### src/rtl/four_bit_seq_multiplier.sv
// Sequential shift-and-add unsigned multiplier with valid/ready handshakes on operands and product.
// Optional macro MUL_ZERO_SKIP_EN finalises early once all remaining multiplier bits are zero.
module four_bit_seq_multiplier #(
    parameter int WIDTH = 4
) (
    input  logic                 clk,
    input  logic                 rst_n,
    input  logic                 in_valid,
    output logic                 in_ready,
    input  logic [WIDTH-1:0]     A,
    input  logic [WIDTH-1:0]     B,
    output logic                 out_valid,
    input  logic                 out_ready,
    output logic [2*WIDTH-1:0]   P,
    output logic                 ovf
);

    localparam int CW = $clog2(WIDTH) + 1;

    typedef enum logic [1:0] {IDLE, BUSY, DONE} state_t;

    state_t               state, state_next;
    logic [WIDTH:0]       acc, acc_next, sum;
    logic [WIDTH-1:0]     mcand, mplier, mplier_next;
    logic [CW-1:0]        cnt;
    logic                 last;
    logic [2*WIDTH-1:0]   prod_next;

`ifdef MUL_ZERO_SKIP_EN
    logic [CW-1:0]        rem;
    logic [WIDTH-1:0]     unproc_mask;
    logic [2*WIDTH:0]     wide;
`endif

    // One iteration: conditional add, then shift {acc,mplier} right by one.
    // acc[WIDTH] is always zero entering an iteration, so adding the full acc is safe.
    always_comb begin
        // NOTE: every always_comb output gets a default first so no latch is inferred.
        sum         = acc + (mplier[0] ? {1'b0, mcand} : '0);
        acc_next    = {1'b0, sum[WIDTH:1]};
        mplier_next = {sum[0], mplier[WIDTH-1:1]};
        prod_next   = {acc_next[WIDTH-1:0], mplier_next};
        last        = (cnt == CW'(WIDTH - 1));
`ifdef MUL_ZERO_SKIP_EN
        rem         = CW'(WIDTH) - cnt;
        unproc_mask = {WIDTH{1'b1}} >> cnt;
        wide        = {acc, mplier} >> rem;
        if ((mplier & unproc_mask) == '0) begin
            last      = 1'b1;
            prod_next = wide[2*WIDTH-1:0];
        end
`endif
    end

    always_comb begin
        state_next = state;
        case (state)
            IDLE:    if (in_valid)  state_next = BUSY;
            BUSY:    if (last)      state_next = DONE;
            DONE:    if (out_ready) state_next = IDLE;
            default:                state_next = IDLE;
        endcase
    end

    assign in_ready  = (state == IDLE);
    assign out_valid = (state == DONE);

    // NOTE: sequential state uses non-blocking assignments only.
    always_ff @(posedge clk or negedge rst_n) begin
        if (!rst_n) state <= IDLE;
        else        state <= state_next;
    end

    always_ff @(posedge clk or negedge rst_n) begin
        if (!rst_n) begin
            acc    <= '0;
            mcand  <= '0;
            mplier <= '0;
            cnt    <= '0;
            P      <= '0;
            ovf    <= 1'b0;
        end else begin
            case (state)
                IDLE: begin
                    if (in_valid) begin
                        mcand  <= A;
                        mplier <= B;
                        acc    <= '0;
                        cnt    <= '0;
                    end
                end
                BUSY: begin
                    acc    <= acc_next;
                    mplier <= mplier_next;
                    cnt    <= cnt + CW'(1);
                    if (last) begin
                        P   <= prod_next;
                        ovf <= |prod_next[2*WIDTH-1:WIDTH];
                    end
                end
                default: ;
            endcase
        end
    end

endmodule

### config.mk
export PLATFORM = ihp-sg13g2
export DESIGN_NAME = four_bit_seq_multiplier
export DESIGN_NICKNAME = d
export VERILOG_FILES = /design/src/rtl/four_bit_seq_multiplier.sv
export SDC_FILE = /design/constraint.sdc
export NUM_CORES = 1
export LEC_CHECK = 0
export ABC_AREA = 1
export ABC_CLOCK_PERIOD_IN_PS = 2800
export BUFFER_PORTS_ARGS = -buffer_cell sg13g2_buf_4
export CAP_MARGIN = 20
export CORE_MARGIN = 20
export CORE_UTILIZATION = 50
export DETAILED_ROUTE_END_ITERATION = 8
export PLACE_DENSITY_LB_ADDON = 0.2
export SLEW_MARGIN = 20
export SYNTH_ARGS = -nofsm -noshare
export SYNTH_HDL_FRONTEND = slang
export SYNTH_SLANG_ARGS = --single-unit
### constraint.sdc
create_clock -name clk -period 2.8 [get_ports clk]
set_input_delay 0 -clock clk [delete_from_list [all_inputs] [get_ports clk]]
set_output_delay 0 -clock clk [all_outputs]
set_load 0.005 [all_outputs]
==> results of run 1 <==
-- final cells by class --
class / instances / area share [%]
multi-input cells: 84 / 30.0
flip-flops and latches: 26 / 47.4
repair buffers: 34 / 17.1
inverters: 16 / 3.44
clock inverters: 2 / 0.405
clock buffers: 5 / 1.69
-- state kept, by name (all words and copies together) (netlist names) --
| register | flops |
|---|---|
| state | 2 |
| mcand | 4 |
| P | 8 |
| mplier | 4 |
| ovf | 1 |
| acc | 4 |
| cnt | 3 |
-- worst max-delay path by stage --
| stage | endpoint | slack (ns) |
|---|---|---|
| 2_1_floorplan | ovf | 1.85 |
| 3_3_place_gp | ovf | 1.56 |
| 3_5_place_dp | ovf | 1.60 |
| 4_1_cts | ovf | 1.57 |
| 5_1_grt | ovf | 1.48 |
| 6_report | ovf | 1.60 |
-- stage by stage --
stage          hold WS [ns]  instance area [µm²]
2_1_floorplan        0.0970                 2210
3_3_place_gp          0.197                 2530
3_5_place_dp          0.196                 2530
4_1_cts              0.0386                 2690
5_1_grt              0.0344                 2690
6_report             0.0323                 2690
-- routing by layer --
metal   vias up  global-route usage (%)  part of all wire (%)
Metal2      434                    13.7                    55
Metal3       10                    8.52                    43
Metal4        2                       0                   1.2
Metal5        -                       0                  0.26
Metal1      514                       -                     -
-- power by group through the flow --
stage          sequential (W)  combinational [W]  clock (W)
6_report             0.000809           0.000503   0.000112
5_1_grt              0.000823           0.000572   0.000125
4_1_cts              0.000810           0.000513   0.000113
3_5_place_dp         0.000820           0.000501          0
3_3_place_gp         0.000817           0.000493          0
2_1_floorplan        0.000802           0.000336          0
-- repair_timing --
item	in CTS	in global routing
hold buffers	6	0
endpoints found under the hold margin	9	0
setup buffers	0	0
endpoints found under the setup margin	0	0
-- cell families (layout without fill, tap and decap cells) --
logic type / Yosys count / in the layout / synth area share [%]
AO/OA/AOI/OAI: 28 / 28 / 11.8
flip-flops: 26 / 26 / 57.6
XOR/XNOR: 2 / 2 / 1.31
buffers and inverters: 18 / 57 / 5.91
AND/OR/NAND/NOR: 48 / 48 / 18.3
multiplexers: 6 / 6 / 5.01
-- cell usage after synthesis --
cell type and number:
sg13g2_nand3_1 6, sg13g2_a21o_1 1, sg13g2_xnor2_1 1, sg13g2_buf_8 1, sg13g2_a22oi_1 2, sg13g2_mux2_1 5, sg13g2_nand2_2 5, sg13g2_buf_4 1
sg13g2_nand2b_1 4, sg13g2_inv_1 15, sg13g2_dfrbpq_1 26, sg13g2_nor2_1 13, sg13g2_mux2_2 1, sg13g2_nor2b_1 2, sg13g2_o21ai_1 14, sg13g2_nor2b_2 1
sg13g2_xor2_1 1, sg13g2_nand2_1 14, sg13g2_nor2_2 3, sg13g2_inv_4 1, sg13g2_a21oi_1 11
-- worst min-delay path: cells and delay by family --
family | cells | cell delay [ns]
buffers and inverters | 2 | 0.09
AND/OR/NAND/NOR | 1 | 0.04
AO/OA/AOI/OAI | 2 | 0.09
==> results.md, run 1 <==
- The flow ran to the end, and the final reports show no timing, DRC or antenna violations.
- The critical path goes through buf_1 -> nand3_1 -> o21ai_1 -> xor2_1 -> nor2_1 -> nand2_2 -> nor2_2 -> nor2b_2.
- Counting instances, the worst hold path has a depth of 5.
- The total power consumption of the routed design is ~0.0014 W.
- The launch instance of the worst register-to-register path is mplier[0].
- The remaining antenna violation count after routing is 0.
- The final count of pins violating max slew is 0.
- The post-synthesis cell type count is 21.
- When the netlist entered floorplanning its net count stood at 140.
- The initial antenna violation count is 0.
- Buffers placed on the I/O ports in this run total 22.
- In the final layout, the share of cells above drive strength 1 is a little under a quarter.
- Global routing finished with a remaining overflow of 0.
- The CTS tree is built.
- Of all nets on the critical path, the largest fanout is 8.
- The critical path startpoint is mplier[0].
- The core outline area is around 4000 µm².
- The clock arrives with about 0.0057 ns of skew.
- The number of failing setup endpoints in the final timing report is 0.
- The worst-case headroom to the max-slew limit is 86.5%.
- From synthesis to final layout, the design area changed by 21.7%.
- The post-layout utilization of the core is between 60 and 70%.
- The sequential cell area is approximately 1300 µm².
- The first global-routing pass estimated ~6.4 mm of wire.
- The leakage power figure is roughly 100 nW.
- For this run, the number of Yosys warnings is 1.
- Counting I/O delays and the setup requirement, the final critical path takes approximately 1.2 ns.
- The number of levels the H-tree was split into is 2.
- Dividing the detail-routed wire length by the instance count gives between 20 and 25 µm.
- The detailed-route DRC error count is 0.
- For this design, the slowest cell found on the critical path is sg13g2_dfrbpq_1.
- The internal portion of the total power is 0.00102 W.
- The final worst setup slack is about 1.6 ns.
- The library cells used most frequently in the layout, excluding fill and tap cells, are 26 x sg13g2_dfrbpq_1, 22 x sg13g2_buf_4, 17 x sg13g2_inv_1.
- The post-synth design cell area is about 2200 µm².
- The count of TritonRoute iterations in the first routing pass is 4.
- The via count of the routed design is 960.
- The number of DRC markers after the initial detailed-route iteration is 52.
- Counting tap cells, the placed design contains a total of 154 instances.
- The sum of Metal4 wire segment lengths after detailed routing is roughly 48 µm.
- The tree built by TritonCTS fans out to 26 sinks.
- The overall track demand over capacity in global routing is under 10%.
- The worst reg-to-reg setup slack is roughly 1.6 ns.
- TritonCTS created 5 clock buffers.
- The worst setup path is of the register to register kind.
- Setup repair after global routing left no endpoint under its margin.
- The synthesized instance count is ~130.
- Clock-pin slew was measured on the worst setup and hold paths at about 0.070 ns.
- Pin placement for this block handled 23 I/O pins.
- The startpoint identified for the worst hold timing path is B[2].
- The number of global-route vias before repair came to between 1,000 and 1,500.
- The layout has around 210 filler cells.
- The top achievable clock speed is roughly 830 MHz.
- Each instance of the synthesized netlist takes up on average between 15 and 20 µm².
- OpenSTA, run right after detailed placement, puts the worst setup slack at around 1.6 ns.
- The required arrival time at the worst endpoint is about 2.9 ns.
- The max-fanout violation count was 0.
- The portion of total power attributed to the clock network is 7.9%.
- The net load switching power is 0.000409 W.
- The sequential share of power is roughly 57%.
- The width of the die is about 110 µm.
- Row generation in the floorplan step produced 16 rows.
- In the final layout, the multi-input gates occupy 806 µm².
- CTS placed an instance of sg13g2_buf_2 at the clock tree root.
- Of the total power, the share spent switching nets is 28.7%.
- The actual slew at the worst max-slew pin is about 0.34 ns.
- Together, buffers and inverters on the worst path number 1.
- The cell type group with the largest total delay on the critical path is simple AND/OR/NAND/NOR gates.
- The most common library cell in the layout ignoring fill and taps is sg13g2_dfrbpq_1.
- Across the VDD grid, the largest voltage drop is between 3000 and 4000 µV.
- For the worst-skew pair, the clock arrives at the later sink with an insertion delay of roughly 0.21 ns.
- The number of synthesized register bits is 26.
- Entering global routing, the biggest net connects 9 pins.
- The floorplan step set the die height to roughly 110 µm.
- The net count of the finished layout is around 180.
- The portion of total power attributed to combinational logic is a little over a third.
- The die area is roughly 11,000 µm².
- The total wire length after detailed routing is 3.87 mm.
- The routed length on Metal3 is around 1.7 mm.
- In this run the critical register-to-register path is captured at ovf.
- STA classifies the critical path endpoint as a register.
- The worst min-delay path class is primary input to register.
- The number of gates resized after CTS was 0.
- The number of antenna diodes is 0.
- The total negative slack is 0 ns.
- The arrival time reported for the critical path endpoint is about 1.3 ns.
- The max-capacitance violation count is 0.
- After legalization and detailed placement, the total HPWL measured 3.11 mm.
- For this run, the slowest stage of the critical path takes about 0.20 ns.
- The area share of the leading cell type in the synthesized netlist is between 50 and 60%.
- The tapcell count is 0.
- In this run the number of cells on the critical path is 8.
- The largest area contributor in the synthesized netlist is sg13g2_dfrbpq_1.
- At the end of routability-driven placement, the weighted congestion stood at a little under 0.5.
- The starting utilization of the core area is between 50% and 60%.
- After detailed routing, the number of vias per cell comes to 5.75.
- For this design the ratio of total power to cell area is approximately 530 nW/µm².
- The number of standard cells in the final layout excluding fillers is around 170.
- For this block, wires on Metal2 add up to approximately 2.1 mm.
- The share of the cycle needed by the critical path after routing is about 43%.
- The hold violation total from the final report is 0.
- The path with the worst hold slack has its endpoint at mplier[2].
- Summing the sequential cell areas from Yosys gives just under 60% of the chip area.
- The number of cell instances on the worst register-to-register path is 8.
- The worst setup path is launched from a register.
- The longest clock path from root to sink contains 2 buffers.
- By area the synthesized netlist is led by sg13g2_dfrbpq_1 58%, sg13g2_o21ai_1 5.7%, sg13g2_nand2_1 4.6%, sg13g2_a21oi_1 4.5%, sg13g2_nor2_1 4.3%.
No activity file was read; power rests on OpenSTA's default activity.
==> inputs of run 2 (changes only) <==
--- a/config.mk
+++ b/config.mk
@@ -6,11 +6,11 @@
 export NUM_CORES = 1
 export LEC_CHECK = 0
 export ABC_AREA = 1
-export ABC_CLOCK_PERIOD_IN_PS = 2800
+export ABC_CLOCK_PERIOD_IN_PS = 1010
 export BUFFER_PORTS_ARGS = -buffer_cell sg13g2_buf_4
 export CAP_MARGIN = 20
 export CORE_MARGIN = 20
-export CORE_UTILIZATION = 50
+export CORE_UTILIZATION = 49
 export DETAILED_ROUTE_END_ITERATION = 8
 export PLACE_DENSITY_LB_ADDON = 0.2
 export SLEW_MARGIN = 20
==> constraint.sdc (replaced) <==
create_clock -name clk -period 1.01 [get_ports clk]
set_input_delay 0 -clock clk [delete_from_list [all_inputs] [get_ports clk]]
set_output_delay 0 -clock clk [all_outputs]
set_load 0.005 [all_outputs]
==> run 2 against run 1 <==
Utilization decreased by 1.8 points; largest cell class unchanged; setup slack got worse by 1.6 ns; critical path depth is 1 lower; first-iteration DRC count rose by 27%; sequential share of layout area decreased by 1.8 points.
==> results.md, run 2 (same netlist as run 1, synthesis figures left out) <==
- The remaining antenna violation count after routing is 0 (unchanged).
- The number of standard cells in the final layout excluding fillers is 178 (was 167).
- The number of antenna diodes is 0 (unchanged).
- The minimum hold slack is 0.0360 ns (was 0.0323 ns).
- The number of DRC markers after the initial detailed-route iteration came to 66 (was 52).
- The largest vdd supply drop came to 7700 µV (was 3340 µV).
- The quantity of I/O buffers inserted on ports was 22 (unchanged).
- The worst min-delay path class was primary input to register (unchanged).
- The number of levels the H-tree was split into is 2 (unchanged).
- The first-pass GRT wire length is 6.32 mm (was 6.44 mm).
- The final worst setup slack is 0.00180 ns (was 1.60 ns).
- The average via count per standard cell is 5.59 (was 5.75).
- The power density normalized to cell area came to 1450 nW/µm² (was 530 nW/µm²).
- The worst-case headroom to the max-slew limit is 91.5% (was 86.5%).
- The hold violation total from the final report is 0 (unchanged).
- The aggregate global routing overflow was 0 (unchanged).
- The y dimension of the die is 107 µm (was 106 µm).
- The clock tree root driver cell is sg13g2_buf_2 (unchanged).
- The total negative slack is 0 ns (unchanged).
- The number of global-route vias before repair is 1,080 (was 1,020).
- The last weighted congestion value of the routability-driven placer is 0.490 (was 0.491).
- The clock buffer count from CTS is 5 (unchanged).
- The arrival time reported for the critical path endpoint is 1.10 ns (was 1.30 ns).
- The minimum clock period after layout came to 1.01 ns (was 1.20 ns).
- The maximum number of buffers from clock root to sink is 2 (unchanged).
- Setup repair after global routing missed its margin: yes (was no).
- The layout overhead on the synthesized area came to 26.8% (was 21.7%).
- The register bank with the most flops is P (unchanged).
- The critical-path maximum fanout is 5 (was 8).
- The number of failing setup endpoints in the final timing report came to 0 (unchanged).
- The CTS tree is built (unchanged).
- The via count of the routed design is 995 (was 960).
- The post-layout instance area is 2800 µm² (was 2690 µm²).
- The fraction of final layout cells sized beyond drive strength 1 is 27.0% (was 22.8%).
- The placement-stage worst setup slack was -0.0143 ns (was 1.60 ns).
- Most frequent cells in the layout: 24 x sg13g2_dfrbpq_1, 23 x sg13g2_buf_4, 17 x sg13g2_inv_1 (was 26 x sg13g2_dfrbpq_1, 22 x sg13g2_buf_4, 17 x sg13g2_inv_1).
- The detailed-route DRC error count is 0 (unchanged).
- The tapcell count is 0 (unchanged).
- The flip-flop count of the largest register, all copies and words added is 8 (unchanged).
- The clock network latency to the later pin of the worst-skew pair was 0.20 ns (was 0.21 ns).
- The half-perimeter wire length of the detailed placement result is 3.01 mm (was 3.11 mm).
- The die area is 11,500 µm² (was 11,300 µm²).
- The width of the die is 107 µm (was 106 µm).
- The number of placed instances with taps included was 163 (was 154).
- The max-fanout violation count is 0 (unchanged).
- The share of the cycle needed by the critical path after routing came to 99.8% (was 43.0%).
- The core outline area came to 4290 µm² (was 4010 µm²).
- The standard-cell row count came to 17 (was 16).
- The path type of the worst setup path is register to register (unchanged).
- The leakage power figure was 111 nW (was 97.5 nW).
- The total wire length after detailed routing was 3.78 mm (was 3.87 mm).
- The count of clock tree sinks is 26 (unchanged).
- The top achievable clock speed is 992 MHz (was 830 MHz).
- The initial antenna violation count is 0 (unchanged).
- The overall track demand over capacity in global routing came to 5.20% (was 5.38%).
- The final net count is 190 (was 179).
- Run status: finished clean (unchanged).
- The kind of start point of the critical path is a register (unchanged).
- The required arrival time at the worst endpoint is 1.10 ns (was 2.90 ns).
- The area after detailed placement is 2610 µm² (was 2530 µm²).
- The largest net degree at the start of global routing is 9 (unchanged).
- The most common library cell in the layout ignoring fill and taps was sg13g2_dfrbpq_1 (unchanged).
- The count of TritonRoute iterations in the first routing pass is 4 (unchanged).
- The clock slew at the register clock pins of the worst setup and hold paths is 0.07 ns (about the same).
- The worst clock skew on the final layout is 0.00401 ns (was 0.00573 ns).
- The actual slew at the worst max-slew pin is 0.212 ns (was 0.339 ns).
- The max-capacitance violation count came to 0 (unchanged).
- The nature of the critical path endpoint is a register (unchanged).
- The starting utilization of the core area was 51.5% (was 55.2%).
- The final routed wire length divided by cell count is 21.3 µm (was 23.2 µm).
- The total I/O pin count is 23 (unchanged).
- The final count of pins violating max slew is 0 (unchanged).
==> run 2: cell count changes in the layout (fill, tap and decap cells not counted), sizes merged <==
cell | before | now
buf | 33 | 44
==> run 2: repair_timing <==
action,CTS,global route
hold endpoints to repair,10,0
gates resized for setup,3,5
hold buffers,6,0
setup buffers,3,0
setup endpoints to repair,5,14
pin swaps,2,4
==> run 2: path summary, 6_finish.rpt <==
path,startpoint,end,slack (ns),cells past startpoint
worst max-delay path,mplier[0],P[7],0.002,7
worst min-delay path,B[3],mplier[3],0.04,3
worst max register to register,mplier[0],P[7],0.002,7
worst min register to register,P[4],P[4],0.31,2
max in group asynchronous,rst_n,cnt[2],0.34,4
min in group asynchronous,rst_n,P[2],0.37,2
==> run 2: critical path, cell delays in order (launching register included) <==
cell and delay, ns:
sg13g2_dfrbpq_2 0.22, sg13g2_nand3_1 0.11, sg13g2_o21ai_1 0.18, sg13g2_nand2_2 0.09, sg13g2_nand2_2 0.04, sg13g2_nand2_2 0.07, sg13g2_nand3_1 0.07, sg13g2_nor2b_2 0.11
==> run 2: layout make-up <==
class                      instances  area, µm²
fill                             223       1490
inverter                          16       92.5
timing repair buffer              45        553
clock inverter                     2       10.9
clock buffer                       5       45.4
sequential                        26       1280
multi-input combinational         84        822
==> run 2: power by group <==
| part | switching (W) | internal (W) | total (W) |
|---|---|---|---|
| Clock | 0.000204 | 0.000106 | 0.000310 |
| Combinational | 0.000756 | 0.000734 | 0.00149 |
| Sequential | 0.000191 | 0.00206 | 0.00225 |
==> run 2: per-layer routing <==
layer	wire (µm)	vias to the layer above	global-route usage (%)
Metal5	0	-	0
Metal4	77	0	0
Metal3	1540	19	7.64
Metal2	2170	440	14.0
Metal1	-	536	-
==> run 2: through the flow <==
step                power [W]  util, %
finish                0.00405     65.3
global route          0.00433     65.3
CTS                   0.00405     65.1
detailed placement    0.00370     60.9
global placement      0.00365     60.9
floorplan             0.00316        -
==> inputs of run 3 (changes only) <==
--- a/config.mk
+++ b/config.mk
@@ -9,6 +9,7 @@
 export ABC_CLOCK_PERIOD_IN_PS = 1010
 export BUFFER_PORTS_ARGS = -buffer_cell sg13g2_buf_4
 export CAP_MARGIN = 20
+export CORE_ASPECT_RATIO = 0.9
 export CORE_MARGIN = 20
 export CORE_UTILIZATION = 49
 export DETAILED_ROUTE_END_ITERATION = 8
==> run 3 against run 2 <==
Total power increased by 1.8%; clock skew decreased by 0.00098 ns; critical path depth increased by 2; via count decreased by 4.3%; utilization decreased by 0.25 points; critical path type unchanged; critical endpoint is now ovf.
==> results.md, run 3 (same netlist as run 1, synthesis figures left out) <==
- The final routed wire length divided by cell count is 22.1 µm (was 21.3 µm).
- The remaining antenna violation count after routing is 0 (unchanged).
- Setup repair after global routing missed its margin: yes (unchanged).
- The final count of pins violating max slew is 0 (unchanged).
- The total I/O pin count came to 23 (unchanged).
- The slowest cell on the critical path was sg13g2_dfrbpq_2 (unchanged).
- The sequential cell area is 1280 µm² (about the same).
- The required arrival time at the worst endpoint came to 1.10 ns (about the same).
- The standard-cell row count came to 16 (was 17).
- The overall track demand over capacity in global routing is 5.18% (was 5.20%).
- The clock buffer count from CTS is 5 (unchanged).
- The net load switching power came to 0.00116 W (was 0.00115 W).
- The cell type group with the largest total delay on the critical path is simple AND/OR/NAND/NOR gates (unchanged).
- The CTS tree is built (unchanged).
- The total power consumption of the routed design is 0.00413 W (was 0.00405 W).
- The initial antenna violation count came to 0 (unchanged).
- The y dimension of the die came to 104 µm (was 107 µm).
- The worst clock skew on the final layout is 0.00303 ns (was 0.00401 ns).
- The hold violation total from the final report is 0 (unchanged).
- The clock network latency to the later pin of the worst-skew pair was 0.20 ns (about the same).
- The cell internal power dissipation is 0.00297 W (was 0.00290 W).
- The critical-path maximum fanout was 6 (was 5).
- The arrival time reported for the critical path endpoint is 1.07 ns (was 1.10 ns).
- The flip-flop count of the largest register, all copies and words added is 8 (unchanged).
- The number of levels the H-tree was split into was 2 (unchanged).
- The share of the cycle needed by the critical path after routing is 97.0% (was 99.8%).
- The fraction of final layout cells sized beyond drive strength 1 is 25.1% (was 27.0%).
- Run status: finished clean (unchanged).
- The combined area of the multi-input logic cells came to 809 µm² (was 822 µm²).
- The largest vdd supply drop is 10,100 µV (was 7700 µV).
- The launch instance of the worst register-to-register path is mplier[0] (unchanged).
- The last weighted congestion value of the routability-driven placer was 0.487 (was 0.490).
- The path type of the worst setup path is register to register (unchanged).
- The width of the die is 111 µm (was 107 µm).
- The max-capacitance violation count is 0 (unchanged).
- The core outline area came to 4270 µm² (was 4290 µm²).
- The number of filler cells placed in the layout was 213 (was 223).
- The minimum clock period after layout is 0.980 ns (was 1.01 ns).
- The number of DRC markers after the initial detailed-route iteration is 37 (was 66).
- The combined buffer and inverter count along the critical path is 0 (unchanged).
- The aggregate global routing overflow was 0 (unchanged).
- The first-pass GRT wire length was 6.37 mm (was 6.32 mm).
- The worst reg-to-reg setup slack is 0.03 ns (was 0.002 ns).
- The layout overhead on the synthesized area is 25.7% (was 26.8%).
- Critical path cell sequence: nand3_1 -> o21ai_1 -> nand2_2 -> nand2_2 -> nand2_2 -> nand2_2 -> nand2_2 -> nor2_2 -> nor2b_2 (was nand3_1 -> o21ai_1 -> nand2_2 -> nand2_2 -> nand2_2 -> nand3_1 -> nor2b_2).
- The switching fraction of total power is 28.0% (was 28.4%).
- The maximum number of buffers from clock root to sink is 2 (unchanged).
- The detailed-route DRC error count is 0 (unchanged).
- The most common library cell in the layout ignoring fill and taps is sg13g2_buf_4 (was sg13g2_dfrbpq_1).
- The number of standard cells in the final layout excluding fillers came to 175 (was 178).
- The clock slew at the register clock pins of the worst setup and hold paths is 0.05 ns (was 0.07 ns).
- The count of TritonRoute iterations in the first routing pass is 4 (unchanged).
- The register bank with the most flops is P (unchanged).
- The critical path startpoint is mplier[0] (unchanged).
- The quantity of I/O buffers inserted on ports is 22 (unchanged).
- The tapcell count was 0 (unchanged).
- The buffers inserted during post-CTS setup optimization is 0 (was 3).
- The minimum hold slack is 0.00733 ns (was 0.0360 ns).
- The starting utilization of the core area is 51.8% (was 51.5%).
- The number of antenna diodes is 0 (unchanged).
- The via count of the routed design is 952 (was 995).
- The number of global-route vias before repair is 1,042 (was 1,080).
- The die area is 11,500 µm² (about the same).
- The nature of the critical path endpoint is a register (unchanged).
- The largest net degree at the start of global routing was 9 (unchanged).
- The total negative slack came to 0 ns (unchanged).
- The portion of total power attributed to combinational logic is 35.1% (was 36.7%).
- The average via count per standard cell is 5.44 (was 5.59).
- The max-fanout violation count is 0 (unchanged).
- The half-perimeter wire length of the detailed placement result is 3.09 mm (was 3.01 mm).
- The count of clock tree sinks is 26 (unchanged).
- The actual slew at the worst max-slew pin came to 0.229 ns (was 0.212 ns).
- The kind of start point of the critical path is a register (unchanged).
- The power density normalized to cell area is 1490 nW/µm² (was 1450 nW/µm²).
- The total wire length after detailed routing is 3.87 mm (was 3.78 mm).
- The cell repeated most along the worst path is sg13g2_nand2_2 (unchanged).
- The worst min-delay path class is primary input to register (unchanged).
- The clock tree root driver cell is sg13g2_buf_4 (was sg13g2_buf_2).
- The maximum single-stage delay on the critical path is 0.22 ns (about the same).
- The portion of total power attributed to the clock network is 10.0% (was 7.6%).
- The final net count was 187 (was 190).
- The worst-case headroom to the max-slew limit is 90.9% (was 91.5%).
- The leakage power figure is 112 nW (was 111 nW).
- The number of failing setup endpoints in the final timing report is 0 (unchanged).
- The top achievable clock speed came to 1020 MHz (was 992 MHz).
- The number of placed instances with taps included came to 163 (unchanged).
- The sequential share of power is 54.9% (was 55.6%).
- The startpoint of the most critical hold path is out_ready (was B[3]).
- Most frequent cells in the layout: 27 x sg13g2_buf_4, 23 x sg13g2_dfrbpq_1, 17 x sg13g2_inv_1 (was 24 x sg13g2_dfrbpq_1, 23 x sg13g2_buf_4, 17 x sg13g2_inv_1).
## run 3: final cells by class
cell class | instances | area share, %
Clock buffer | 5 | 2.61
Clock inverter | 2 | 0.392
Timing Repair Buffer | 42 | 18.5
Inverter | 16 | 3.33
Sequential cell | 26 | 46.0
Multi-Input combinational cell | 84 | 29.1
## run 3: power groups by stage
stage / Clock, W / Combinational (W) / Sequential (W)
global route: 0.000466 / 0.00164 / 0.00230
global placement: 0 / 0.00141 / 0.00226
floorplan: 0 / 0.000931 / 0.00222
finish: 0.000413 / 0.00145 / 0.00227
detailed placement: 0 / 0.00143 / 0.00228
CTS: 0.000425 / 0.00145 / 0.00226
## run 3: repair_timing
item / in CTS / in global routing
hold endpoints to repair: 4 / 4
resized for setup: 1 / 5
hold buffers: 4 / 1
pin swaps: 1 / 0
setup endpoints to repair: 3 / 14
## run 3: through the flow
step                instance area [µm²]  utilization [%]  setup WS [ns]
floorplan                          2210                -         0.0558
finish                             2780             65.1         0.0303
global route                       2780             65.1        -0.0452
detailed placement                 2600             60.9        0.00339
global placement                   2600             60.9         0.0471
CTS                                2750             64.5         0.0212
## run 3: final timing paths
path / endpoint / depth (start not counted)
setup / recovery: ovf / 9
hold / removal: state[1] / 3
setup reg to reg: ovf / 9
hold reg to reg: P[1] / 2
max in group asynchronous: mplier[3] / 3
min in group asynchronous: cnt[2] / 2
## run 3: worst register-to-register path: stages, from the launching register on
cell	delay, ns
sg13g2_dfrbpq_2	0.22
sg13g2_nand3_1	0.10
sg13g2_o21ai_1	0.17
sg13g2_nand2_2	0.09
sg13g2_nand2_2	0.04
sg13g2_nand2_2	0.06
sg13g2_nand2_2	0.05
sg13g2_nand2_2	0.05
sg13g2_nor2_2	0.05
sg13g2_nor2b_2	0.03
## run 3: metal layers
metal / wire, µm / GRT usage [%] / up-vias
Metal5: 0 / 0 / -
Metal4: 32 / 0.127 / 0
Metal3: 1730 / 8.40 / 10
Metal2: 2110 / 12.8 / 408
Metal1: - / - / 534
